File: src/rtl/regfile_pkg.sv
// Shared types and helpers for the two-read/one-write register file.
// Byte-merge works on a capped width so any WIDTH up to MAX_W can use it.
package regfile_pkg;

    typedef enum logic {
        IDLE  = 1'b0,
        CLEAR = 1'b1
    } clr_state_t;

    localparam int MAX_W  = 256;
    localparam int MAX_NB = MAX_W / 8;

    function automatic logic [MAX_W-1:0] byte_merge(
        input logic [MAX_W-1:0]  old_w,
        input logic [MAX_W-1:0]  new_w,
        input logic [MAX_NB-1:0] be
    );
        logic [MAX_W-1:0] res;
        res = old_w;
        for (int i = 0; i < MAX_NB; i++) begin
            if (be[i]) begin
                res[8*i +: 8] = new_w[8*i +: 8];
            end
        end
        return res;
    endfunction

endpackage

File: src/rtl/regfile_clear_ctrl.sv
// Bulk-clear sequencer: walks the array one entry per cycle under busy.
// busy is a pure register, so no input reaches it combinationally.
module regfile_clear_ctrl
    import regfile_pkg::*;
#(
    parameter int DEPTH = 8,
    localparam int AW = $clog2(DEPTH)
) (
    input  logic          clk,
    input  logic          reset_n,
    input  logic          clr,
    output logic          busy,
    output logic          clr_we,
    output logic [AW-1:0] clr_addr
);

    clr_state_t    state;
    logic [AW-1:0] cnt;

    always_ff @(posedge clk or negedge reset_n) begin
        if (!reset_n) begin
            state <= IDLE;
            cnt   <= '0;
            busy  <= 1'b0;
        end else begin
            unique case (state)
                IDLE: begin
                    if (clr) begin
                        state <= CLEAR;
                        busy  <= 1'b1;
                        cnt   <= '0;
                    end
                end
                CLEAR: begin
                    cnt <= cnt + 1'b1;
                    if (cnt == AW'(DEPTH - 1)) begin
                        state <= IDLE;
                        busy  <= 1'b0;
                    end
                end
                default: begin
                    state <= IDLE;
                    busy  <= 1'b0;
                end
            endcase
        end
    end

    assign clr_we   = busy;
    assign clr_addr = cnt;

endmodule

File: src/rtl/regfile_2r1w.sv
// General-purpose register array: two bypassed read ports, one byte-masked
// write port, optional hardwired-zero entry 0 and a sequential bulk clear.
module regfile_2r1w
    import regfile_pkg::*;
#(
    parameter int WIDTH    = 32,
    parameter int DEPTH    = 8,
    parameter bit ZERO_REG = 1'b0,
    localparam int AW = $clog2(DEPTH),
    localparam int NB = WIDTH / 8
) (
    input  logic             clk,
    input  logic             reset_n,
    input  logic             we,
    input  logic [AW-1:0]    wAddr,
    input  logic [WIDTH-1:0] wData,
    input  logic [NB-1:0]    wBe,
    input  logic [AW-1:0]    rAddrA,
    input  logic [AW-1:0]    rAddrB,
    output logic [WIDTH-1:0] rDataA,
    output logic [WIDTH-1:0] rDataB,
    input  logic             clr,
    output logic             busy
);

    logic [WIDTH-1:0] mem [DEPTH];
    logic             clr_we;
    logic [AW-1:0]    clr_addr;
    logic             wr_live;
    logic             wr_en;
    logic [WIDTH-1:0] wr_word;
    logic             byp_a;
    logic             byp_b;
    logic             zro_a;
    logic             zro_b;

    regfile_clear_ctrl #(
        .DEPTH(DEPTH)
    ) u_clear_ctrl (
        .clk     (clk),
        .reset_n (reset_n),
        .clr     (clr),
        .busy    (busy),
        .clr_we  (clr_we),
        .clr_addr(clr_addr)
    );

    // A write is only live while idle; it drives both storage and bypass.
    assign wr_live = we && !busy;
    assign wr_en   = wr_live && !(ZERO_REG && (wAddr == '0));

    assign wr_word = WIDTH'(byte_merge(MAX_W'(mem[wAddr]),
                                       MAX_W'(wData),
                                       MAX_NB'(wBe)));

    always_ff @(posedge clk or negedge reset_n) begin
        if (!reset_n) begin
            for (int i = 0; i < DEPTH; i++) begin
                mem[i] <= '0;
            end
        end else if (clr_we) begin
            mem[clr_addr] <= '0;
        end else if (wr_en) begin
            mem[wAddr] <= wr_word;
        end
    end

    assign byp_a = wr_live && (wAddr == rAddrA);
    assign byp_b = wr_live && (wAddr == rAddrB);
    assign zro_a = ZERO_REG && (rAddrA == '0);
    assign zro_b = ZERO_REG && (rAddrB == '0);

    assign rDataA = zro_a ? '0 :
                    byp_a ? WIDTH'(byte_merge(MAX_W'(mem[rAddrA]),
                                              MAX_W'(wData),
                                              MAX_NB'(wBe))) :
                    mem[rAddrA];

    assign rDataB = zro_b ? '0 :
                    byp_b ? WIDTH'(byte_merge(MAX_W'(mem[rAddrB]),
                                              MAX_W'(wData),
                                              MAX_NB'(wBe))) :
                    mem[rAddrB];

endmodule

File: config.mk
export PLATFORM = asap7
export DESIGN_NAME = regfile_2r1w
export DESIGN_NICKNAME = d
export VERILOG_FILES = /design/src/rtl/regfile_pkg.sv /design/src/rtl/regfile_clear_ctrl.sv /design/src/rtl/regfile_2r1w.sv
export SDC_FILE = /design/constraint.sdc
export NUM_CORES = 1
export LEC_CHECK = 0
export ABC_AREA = 0
export ABC_CLOCK_PERIOD_IN_PS = 528
export BUFFER_PORTS_ARGS = -buffer_cell BUFx2_ASAP7_75t_R
export CORE_ASPECT_RATIO = 0.9
export CORE_MARGIN = 2
export CORE_UTILIZATION = 40
export CORNER = TC
export CTS_CLUSTER_DIAMETER = 30
export DETAILED_ROUTE_END_ITERATION = 7
export PLACE_DENSITY_LB_ADDON = 0.15
export SYNTH_ARGS = -nofsm -noshare
export SYNTH_HDL_FRONTEND = slang
export SYNTH_SLANG_ARGS = --single-unit
File: constraint.sdc
# times in ps, capacitances in fF
create_clock -name clk -period 528 [get_ports clk]
set_input_delay 79.2 -clock clk [delete_from_list [all_inputs] [get_ports clk]]
set_output_delay 79.2 -clock clk [all_outputs]
set_load 3 [all_outputs]
== After elaboration in Yosys (flattened, before gate mapping) ==
Index checks and enable logic that the tools add are counted.
W data, S select, Z words.
Cells by class
  eq/ne operators: 5
  add/sub/neg operators: 1
  $lt $le $gt $ge: 6
  reductions and logical operators: 8
  bitwise logic cells: 7
  muxes and demuxes: 38
Operator list (number)
  $mux W256: 2
  $mux W32: 10
  $bmux W32 S3: 3
  $and A256 B256 Y256: 1
  $bwmux W256: 1
  $not A256 Y256: 1
  $demux W32 S3: 2
  $mux W8: 12
  $ge A4 B4 Y1 const B: 4
  $not A3 Y4: 4
  $lt A4 B1 Y1 const B: 2
  $eq A3 B3 Y1: 2
  $pmux W3 S2: 1
  $logic_and A1 B1 Y1: 5
  $mux W1: 4
  $ne A2 B2 Y1 const B: 2
  $pmux W1 S2: 2
  $add A3 B1 Y3 const B: 1
  $eq A3 B3 Y1 const B: 1
  $mux W3: 1
  $reduce_and A2 Y1: 1
  $reduce_bool A2 Y1: 1
  $logic_not A1 Y1: 1
  $not A1 Y1: 1
Storage, ports and cells
  output and inout bits: 65
  input port bits: 49
  logic and storage cells: 76
  flip-flop bits (word level): 261

== Longest topological paths before layout ==
Gate-level depths: netlist of run 1.
  depth in word-level cells: 8
  depth in mapped cells: 8
  depth with buffers taken out: 5

== By module ==
A second synthesis of run 1 with hierarchy kept.
Second synthesis, totals
  cells, all modules: 2148
  area total of the unflattened synthesis: 278.245 um^2
By module, submodules not included
  regfile_2r1w: cells each 2121, area an instance 274.512 um^2, times used 1, seq. area each 97.044 um^2
  regfile_clear_ctrl: cells each 27, area an instance 3.732 um^2, times used 1, seq. area each 1.895 um^2

== Worst setup path before layout of run 1 ==
No wires, ideal clock.
  path kind: input -> output
  from: in rAddrA[2]
  to: out rDataA[10]
  data arrival time: 277.4 ps
  required time: 448.8 ps
  stages: 6
  slack: 171.4 ps
  buffers on the path: 3
  path through: BUFx2 > BUFx2 > BUFx2 > OA211x2 > OR5x1 > OA21x2
On the way
  cells in the longest elaborated chain, start to end: 6
  elaborated cells between the ends (all ways): 8
RTL lines
  start: declaration: line regfile_2r1w.sv:18  | input logic [AW-1:0] rAddrA,
  $not A3 Y4 (implied by the code): line regfile_2r1w.sv:74, regfile_2r1w.sv:77
  $bmux W32 S3: line regfile_2r1w.sv:74, regfile_2r1w.sv:77
  $mux W32 (implied by the code) (2 in a row): line regfile_2r1w.sv:74, regfile_2r1w.sv:77
  $mux W8: line regfile_pkg.sv:21  | if (be[i]) begin
  $mux W32 *: line regfile_2r1w.sv:74  | byp_a ? WIDTH'(byte_merge(MAX_W'(mem[rAddrA]),
  end: declaration: line regfile_2r1w.sv:20  | output logic [WIDTH-1:0] rDataA,
Every way passes the cells marked *; elsewhere a longest branch is shown, timed or not. The select of a mux whose other input is x is not followed.

== Worst setup path in the final report of run 1 ==
  from: reg u_clear_ctrl.busy
  to: out rDataB[16]
On the way
  cells in the longest elaborated chain, start to end: 4
RTL lines
  start: declaration: line regfile_clear_ctrl.sv:12  | output logic busy,
  start signal: assignment: line regfile_clear_ctrl.sv:24  | busy <= 1'b0;
  start signal: assignment: line regfile_clear_ctrl.sv:30  | busy <= 1'b1;
  start signal: assignment: line regfile_clear_ctrl.sv:38  | busy <= 1'b0;
  $logic_not A1 Y1: line regfile_2r1w.sv:49  | assign wr_live = we && !busy;
  $logic_and A1 B1 Y1: line regfile_2r1w.sv:49
  $logic_and A1 B1 Y1: line regfile_2r1w.sv:69  | assign byp_b = wr_live && (wAddr == rAddrB);
  $mux W32: line regfile_2r1w.sv:80  | byp_b ? WIDTH'(byte_merge(MAX_W'(mem[rAddrB]),
  end: declaration: line regfile_2r1w.sv:21  | output logic [WIDTH-1:0] rDataB,
No other way between the ends.

==> out/metrics.cfg, run 1 <==
[grt]
grt_pass1_vias=19913
grt_first_pass_wirelength_mm=13.0
overflow=0
grt_max_degree=135
grt_usage_pct=11.2

[pwr]
p_per_area_nw_per_um2=9970
p_leak_nw=217
p_total_mw=3.08
peakVddDrop_mv=2.71

[place]
place_congestion=0.568
place_ws_ps=83.1
postPlaceCellArea_um2=302
portBuffers=113
dp_hpwl_mm=5.36

[finish]
areaGrowthSynthToFinish_pct=7.85
layout-drive-gt1-share_pct=38.7
finish.utilization_pct=43.7
final_net_count=2504
final_area_um2=309
antenna_cells=0

[routing]
drc=0
wirelength_mm=9.23
postRouteAntennaNets=0
via_count=23707
drtIter0Drc=870
dr.pass1.iters=6
wl_per_cell_um=3.42
vias_per_cell=8.78

[job]
cap_violations=0

[timing]
worst_pin_slew_ps=291
period_share_pct=90.8
clock.fmax_mhz=2090
fin_tns_setup_ps=0
rsz0062_at_grt=false
fin_worst_skew_ps=9.49
min_period_ps=480
max_slew_margin_pct=9.10
drv_slew=0
final-setup-viol-count=0
worst_slack_ps=48.5
hold_viol=0

[clock_network]
postCtsSetupBuffers=0
cts.sinks=261
cts_buffers=18
clk_latency_ps=91
clock_path_buffers=3
h-tree-depth=1
clk_pin_slew_ps=16
postCtsHoldBufs=0
cts_tree=built
cts_resized=0
cts_root_buf=BUFx8

[synth]
ys.flop_type=DFFASRHQNx1
ys_warn_count=1
avgSynthCellArea_um2=0.130
ys_seq_area_share_pct=34.6
syn_inst=2208
syn_area_um2=286
ys_async_sr_fraction_pct=100
synth_cell_types=29
synth-seq-cells=261

[critical_path]
endpoint_kind=output pin
cp_slowest_cell=DFFASRHQNx1
r2r-end=mem[247]$_DFFE_PN0P_
cp-start-kind=flop
reg2reg_depth=6
cp.arrival_ps=400
max_stage_delay_ps=98
path_class=reg2out
crit_chain=AND5x2 -> AND2x2 -> OR5x1 -> OA21x2 -> BUFx2
rrSetupSlack_ps=165
required_ps=449
worstReg2RegStart=u_clear_ctrl.busy$_DFFE_PN0P_
path_max_fanout=12

[floorplanning]
io_pins=114
coreArea_um2=706
rows=93
die_width_um=32.2
initial_core_util_pct=40.5
die_area_um2=946
dieHeight_um=29.4

[hold_path]
hp-class=in2async

[status]
status=finished, final reports clean

[power breakdown]
group / switching [mW] / internal, mW
combinational: 0.645 / 0.721
sequential: 0.321 / 0.898
clock: 0.221 / 0.269
[critical path, delay by kind of cell (launching register included)]
family	cells	cell delay, ps
and+or+nand+nor	3	158
buffers and inverters	1	24
DFF	1	98
AOI/OAI and AO/OA	1	23
[registers in the layout (all words and copies together), names as in the netlist]
register               cells
u_clear_ctrl.busy          1
mem                      256
u_clear_ctrl.state         1
u_clear_ctrl.clr_addr      3
[kinds of logic after synthesis]
group | count (synthesis) | synth area share, %
AND/OR/NAND/NOR | 786 | 24.9
buffers and inverters | 399 | 9.13
other | 1 | 0.0153
XOR/XNOR | 7 | 0.392
AO/OA/AOI/OAI | 754 | 31.0
flip-flops | 261 | 34.6
[synthesized netlist by cell type (2+ instances only)]
cell type / n / share of area (%)
AND2x2: 46 / 1.4
AND3x1: 3 / 0.092
AND5x1: 8 / 0.33
AND5x2: 2 / 0.20
AO21x1: 54 / 1.7
AO21x2: 155 / 5.5
AO22x2: 64 / 3.3
AO31x2: 32 / 2.6
BUFx12f: 12 / 1.1
BUFx2: 156 / 4.0
BUFx3: 18 / 0.55
BUFx4f: 2 / 0.082
BUFx6f: 5 / 0.25
DFFASRHQNx1: 261 / 35
INVx1: 204 / 3.1
NAND2x1: 387 / 12
NOR2x1: 206 / 6.3
OA211x2: 379 / 15
OA21x2: 67 / 2.4
OAI21x1: 2 / 0.082
OR2x2: 2 / 0.061
OR3x1: 69 / 2.1
OR4x1: 5 / 0.18
OR5x1: 58 / 2.4
XNOR2x2: 7 / 0.39
[through the flow]
step	cells	hold WS (ps)
after floorplan	2468	58.0
after global placement	2668	73.7
after detailed placement	2668	74.1
after CTS	2699	12.6
after global routing	2699	14.9
final	2699	10.3
[cells in the final DEF, fill, tap and decap left out, types with 8 or more instances in the layout]
master | netlist | layout
AND2x2 | 46 | 46
AND5x1 | 8 | 8
AO21x1 | 54 | 49
AO21x2 | 155 | 160
AO22x2 | 64 | 64
AO31x2 | 32 | 32
BUFx16f | 0 | 16
BUFx2 | 156 | 114
BUFx3 | 18 | 23
BUFx6f | 5 | 22
BUFx8 | 0 | 10
DFFASRHQNx1 | 261 | 261
INVx1 | 204 | 202
NAND2x1 | 387 | 387
NOR2x1 | 206 | 206
OA211x2 | 379 | 379
OA21x2 | 67 | 67
OR3x1 | 69 | 69
OR5x1 | 58 | 58
TIEHIx1 | 1 | 261
[metal layers]
metal	wire, µm	global-route usage [%]	share of wire, %	vias to the layer above
M4	1190	2.83	13	212
M1	-	-	-	7981
M2	3380	27.2	37	13486
M5	266	1.88	2.9	2
M6	1	0	0.011	0
M3	4380	22.6	48	2026
M7	0	0	0	-
[area by class of cell]
class	count	area, µm²
Tap cell	233	6.79
Tie cell	261	11.4
Clock buffer	29	6.90
Fill cell	3665	398
Multi-Input combinational cell	1547	161
Inverter	206	9.14
Timing Repair Buffer	160	14.1
Clock inverter	2	0.160
Sequential cell	261	98.9
[worst max path at each step]
stage          cells past startpoint                   to                           from
2_1_floorplan                      6           rDataA[10]                      rAddrA[2]
3_3_place_gp                       8            rDataA[4]                      rAddrA[2]
3_5_place_dp                       7  mem[42]$_DFFE_PN0P_                       wAddr[2]
4_1_cts                            5           rDataB[16]  u_clear_ctrl.busy$_DFFE_PN0P_
5_1_grt                            5           rDataB[16]  u_clear_ctrl.busy$_DFFE_PN0P_
6_report                           5           rDataB[16]  u_clear_ctrl.busy$_DFFE_PN0P_
Power figures use the tool's default switching activity.
==> run 2, diff against run 1 <==
--- a/config.mk
+++ b/config.mk
@@ -8,13 +8,16 @@
 export ABC_AREA = 0
 export ABC_CLOCK_PERIOD_IN_PS = 528
 export BUFFER_PORTS_ARGS = -buffer_cell BUFx2_ASAP7_75t_R
+export CAP_MARGIN = 20
 export CORE_ASPECT_RATIO = 0.9
 export CORE_MARGIN = 2
 export CORE_UTILIZATION = 40
 export CORNER = TC
 export CTS_CLUSTER_DIAMETER = 30
 export DETAILED_ROUTE_END_ITERATION = 7
+export HOLD_SLACK_MARGIN = 8.0
 export PLACE_DENSITY_LB_ADDON = 0.15
+export REMOVE_ABC_BUFFERS = 1
 export SYNTH_ARGS = -nofsm -noshare
 export SYNTH_HDL_FRONTEND = slang
 export SYNTH_SLANG_ARGS = --single-unit
==> run 2 against run 1 <==
The run now ends with slew limit unresolved. Fmax down 0.27%. Die area unchanged. Register-to-register slack lost 17 ps. Setup slack worse by 1.3 ps. Largest power group unchanged. Via count is 1.8% higher. Sequential power is essentially flat. Clock skew shrank 1.2 ps. Sequential share of layout area fell by 0.11 points. Cell count grew 0.41%. Core utilization grew 0.14 points. Clock power about the same.
==> out/metrics.cfg, run 2 (synthesized netlist as in run 1, its figures left out) <==
[status]
status=finished with violations
violations=slew limit

[pwr]
p_leak_nw=218  ; +0.47%
peakVddDrop_mv=3.41  ; +26%
p_per_area_nw_per_um2=9940  ; -0.27%
p_total_mw=3.08  ; about the same

[critical_path]
path_class=in2out
cp-start-kind=primary input
path_max_fanout=70  ; +58
cp.arrival_ps=402  ; about the same
max_stage_delay_ps=74  ; -24 ps
crit_chain=BUFx4 -> BUFx6f -> OA211x2 -> OR5x1 -> OA21x2 -> BUFx2
rrSetupSlack_ps=147  ; -17 ps
crit_family=buffers and inverters
required_ps=449  ; about the same
cp_slowest_cell=OA211x2
path_buf_inv=3  ; +2
endpoint_kind=output pin

[timing]
fin_worst_skew_ps=8.32  ; -1.17 ps
max_slew_margin_pct=-1.48  ; -11 points
clock.fmax_mhz=2080  ; -0.27%
hold_viol=0  ; unchanged
period_share_pct=91.1  ; +0.24 points
min_period_ps=481  ; +1.29 ps
final-setup-viol-count=0  ; unchanged
rsz0062_at_grt=false
worst_pin_slew_ps=325  ; +33.9 ps
worst_slack_ps=47.2  ; -1.29 ps
drv_slew=11  ; +11

[finish]
layout-drive-gt1-share_pct=39.0  ; +0.27 points
layout.cells.most_common=NAND2x1
regMostFlops=mem
areaGrowthSynthToFinish_pct=8.20
antenna_cells=0  ; unchanged
largest_register_ffs=256  ; unchanged
layout_common_cells=NAND2x1 (387), OA211x2 (379), DFFASRHQNx1 (261), TIEHIx1 (261), NOR2x1 (206)
final_net_count=2518  ; +0.56%

[grt]
grt_max_degree=103  ; -24%
grt_pass1_vias=20028  ; +0.58%
grt_first_pass_wirelength_mm=13.1  ; +0.71%
grt_usage_pct=11.3  ; +0.068 points
overflow=0  ; unchanged

[clock_network]
postCtsHoldBufs=1  ; +1
cts_root_buf=BUFx8
clk_pin_slew_ps=14  ; -2 ps
h-tree-depth=1  ; unchanged
postCtsSetupBuffers=0  ; unchanged
cts_buffers=18  ; unchanged
cts_tree=built
clock_path_buffers=3  ; unchanged
cts.sinks=261  ; unchanged
clk_latency_ps=90  ; about the same
cts_resized=0  ; unchanged

[routing]
drtIter0Drc=699  ; -20%
vias_per_cell=8.90  ; +1.3%
wirelength_mm=9.34  ; +1.3%
wl_per_cell_um=3.45  ; +0.86%
drc=0  ; unchanged
via_count=24123  ; +1.8%
postRouteAntennaNets=0  ; unchanged
dr.pass1.iters=4  ; -2

[floorplanning]
coreArea_um2=706  ; unchanged
io_pins=114  ; unchanged
rows=93  ; unchanged
die_area_um2=946  ; unchanged
die_width_um=32.2  ; unchanged
initial_core_util_pct=40.5  ; unchanged
dieHeight_um=29.4  ; unchanged

[place]
portBuffers=113  ; unchanged
dp_hpwl_mm=5.51  ; +2.8%
place_ws_ps=71.0  ; -12.1 ps
place_congestion=0.578  ; +1.8%

[job]
cap_violations=0  ; unchanged

[hold_path]
hp-class=in2reg

-- run 2: area by class of cell --
cell class,instances,area [µm²]
flip-flops and latches,261,98.9
repair buffers,174,15.1
inverters,206,9.14
clock buffers,27,6.71
clock inverters,1,0.350
fillers,3694,397
multi-input cells,1547,161
tie cells,261,11.4
well taps,233,6.79
-- run 2: routing by layer --
metal,GRT usage (%),routed length [µm]
M2,28.6,3590
M3,21.9,4320
M4,3.09,1250
M5,1.25,173
M6,0.128,13
M7,0,0
-- run 2: power breakdown --
part / total, mW / switching (mW) / internal (mW)
Sequential: 1.22 / 0.325 / 0.898
Combinational: 1.37 / 0.645 / 0.722
Clock: 0.488 / 0.223 / 0.264
Total: 3.08 / 1.19 / 1.88
-- run 2: path summary, 6_finish.rpt --
path                                                from                       endpoint  depth (start not counted)
max                                            rAddrA[2]                      rDataA[1]                          6
max reg2reg                u_clear_ctrl.busy$_DFFE_PN0P_           mem[226]$_DFFE_PN0P_                          6
min                                                  clr  u_clear_ctrl.busy$_DFFE_PN0P_                          2
min in group asynchronous                        reset_n           mem[128]$_DFFE_PN0P_                          3
max in group asynchronous                        reset_n           mem[188]$_DFFE_PN0P_                          4
min reg2reg                         mem[240]$_DFFE_PN0P_           mem[240]$_DFFE_PN0P_                          2
-- run 2: stage by stage --
step	TNS, ps	utilization [%]	std cells	hold slack [ps]	area, µm²
global route	0	43.8	2710	17.4	310
floorplan	-9399	-	2275	58.0	280
detailed placement	0	42.8	2680	74.2	302
global placement	0	42.8	2680	73.9	302
CTS	0	43.8	2709	17.9	310
finish	0	43.8	2710	22.2	310
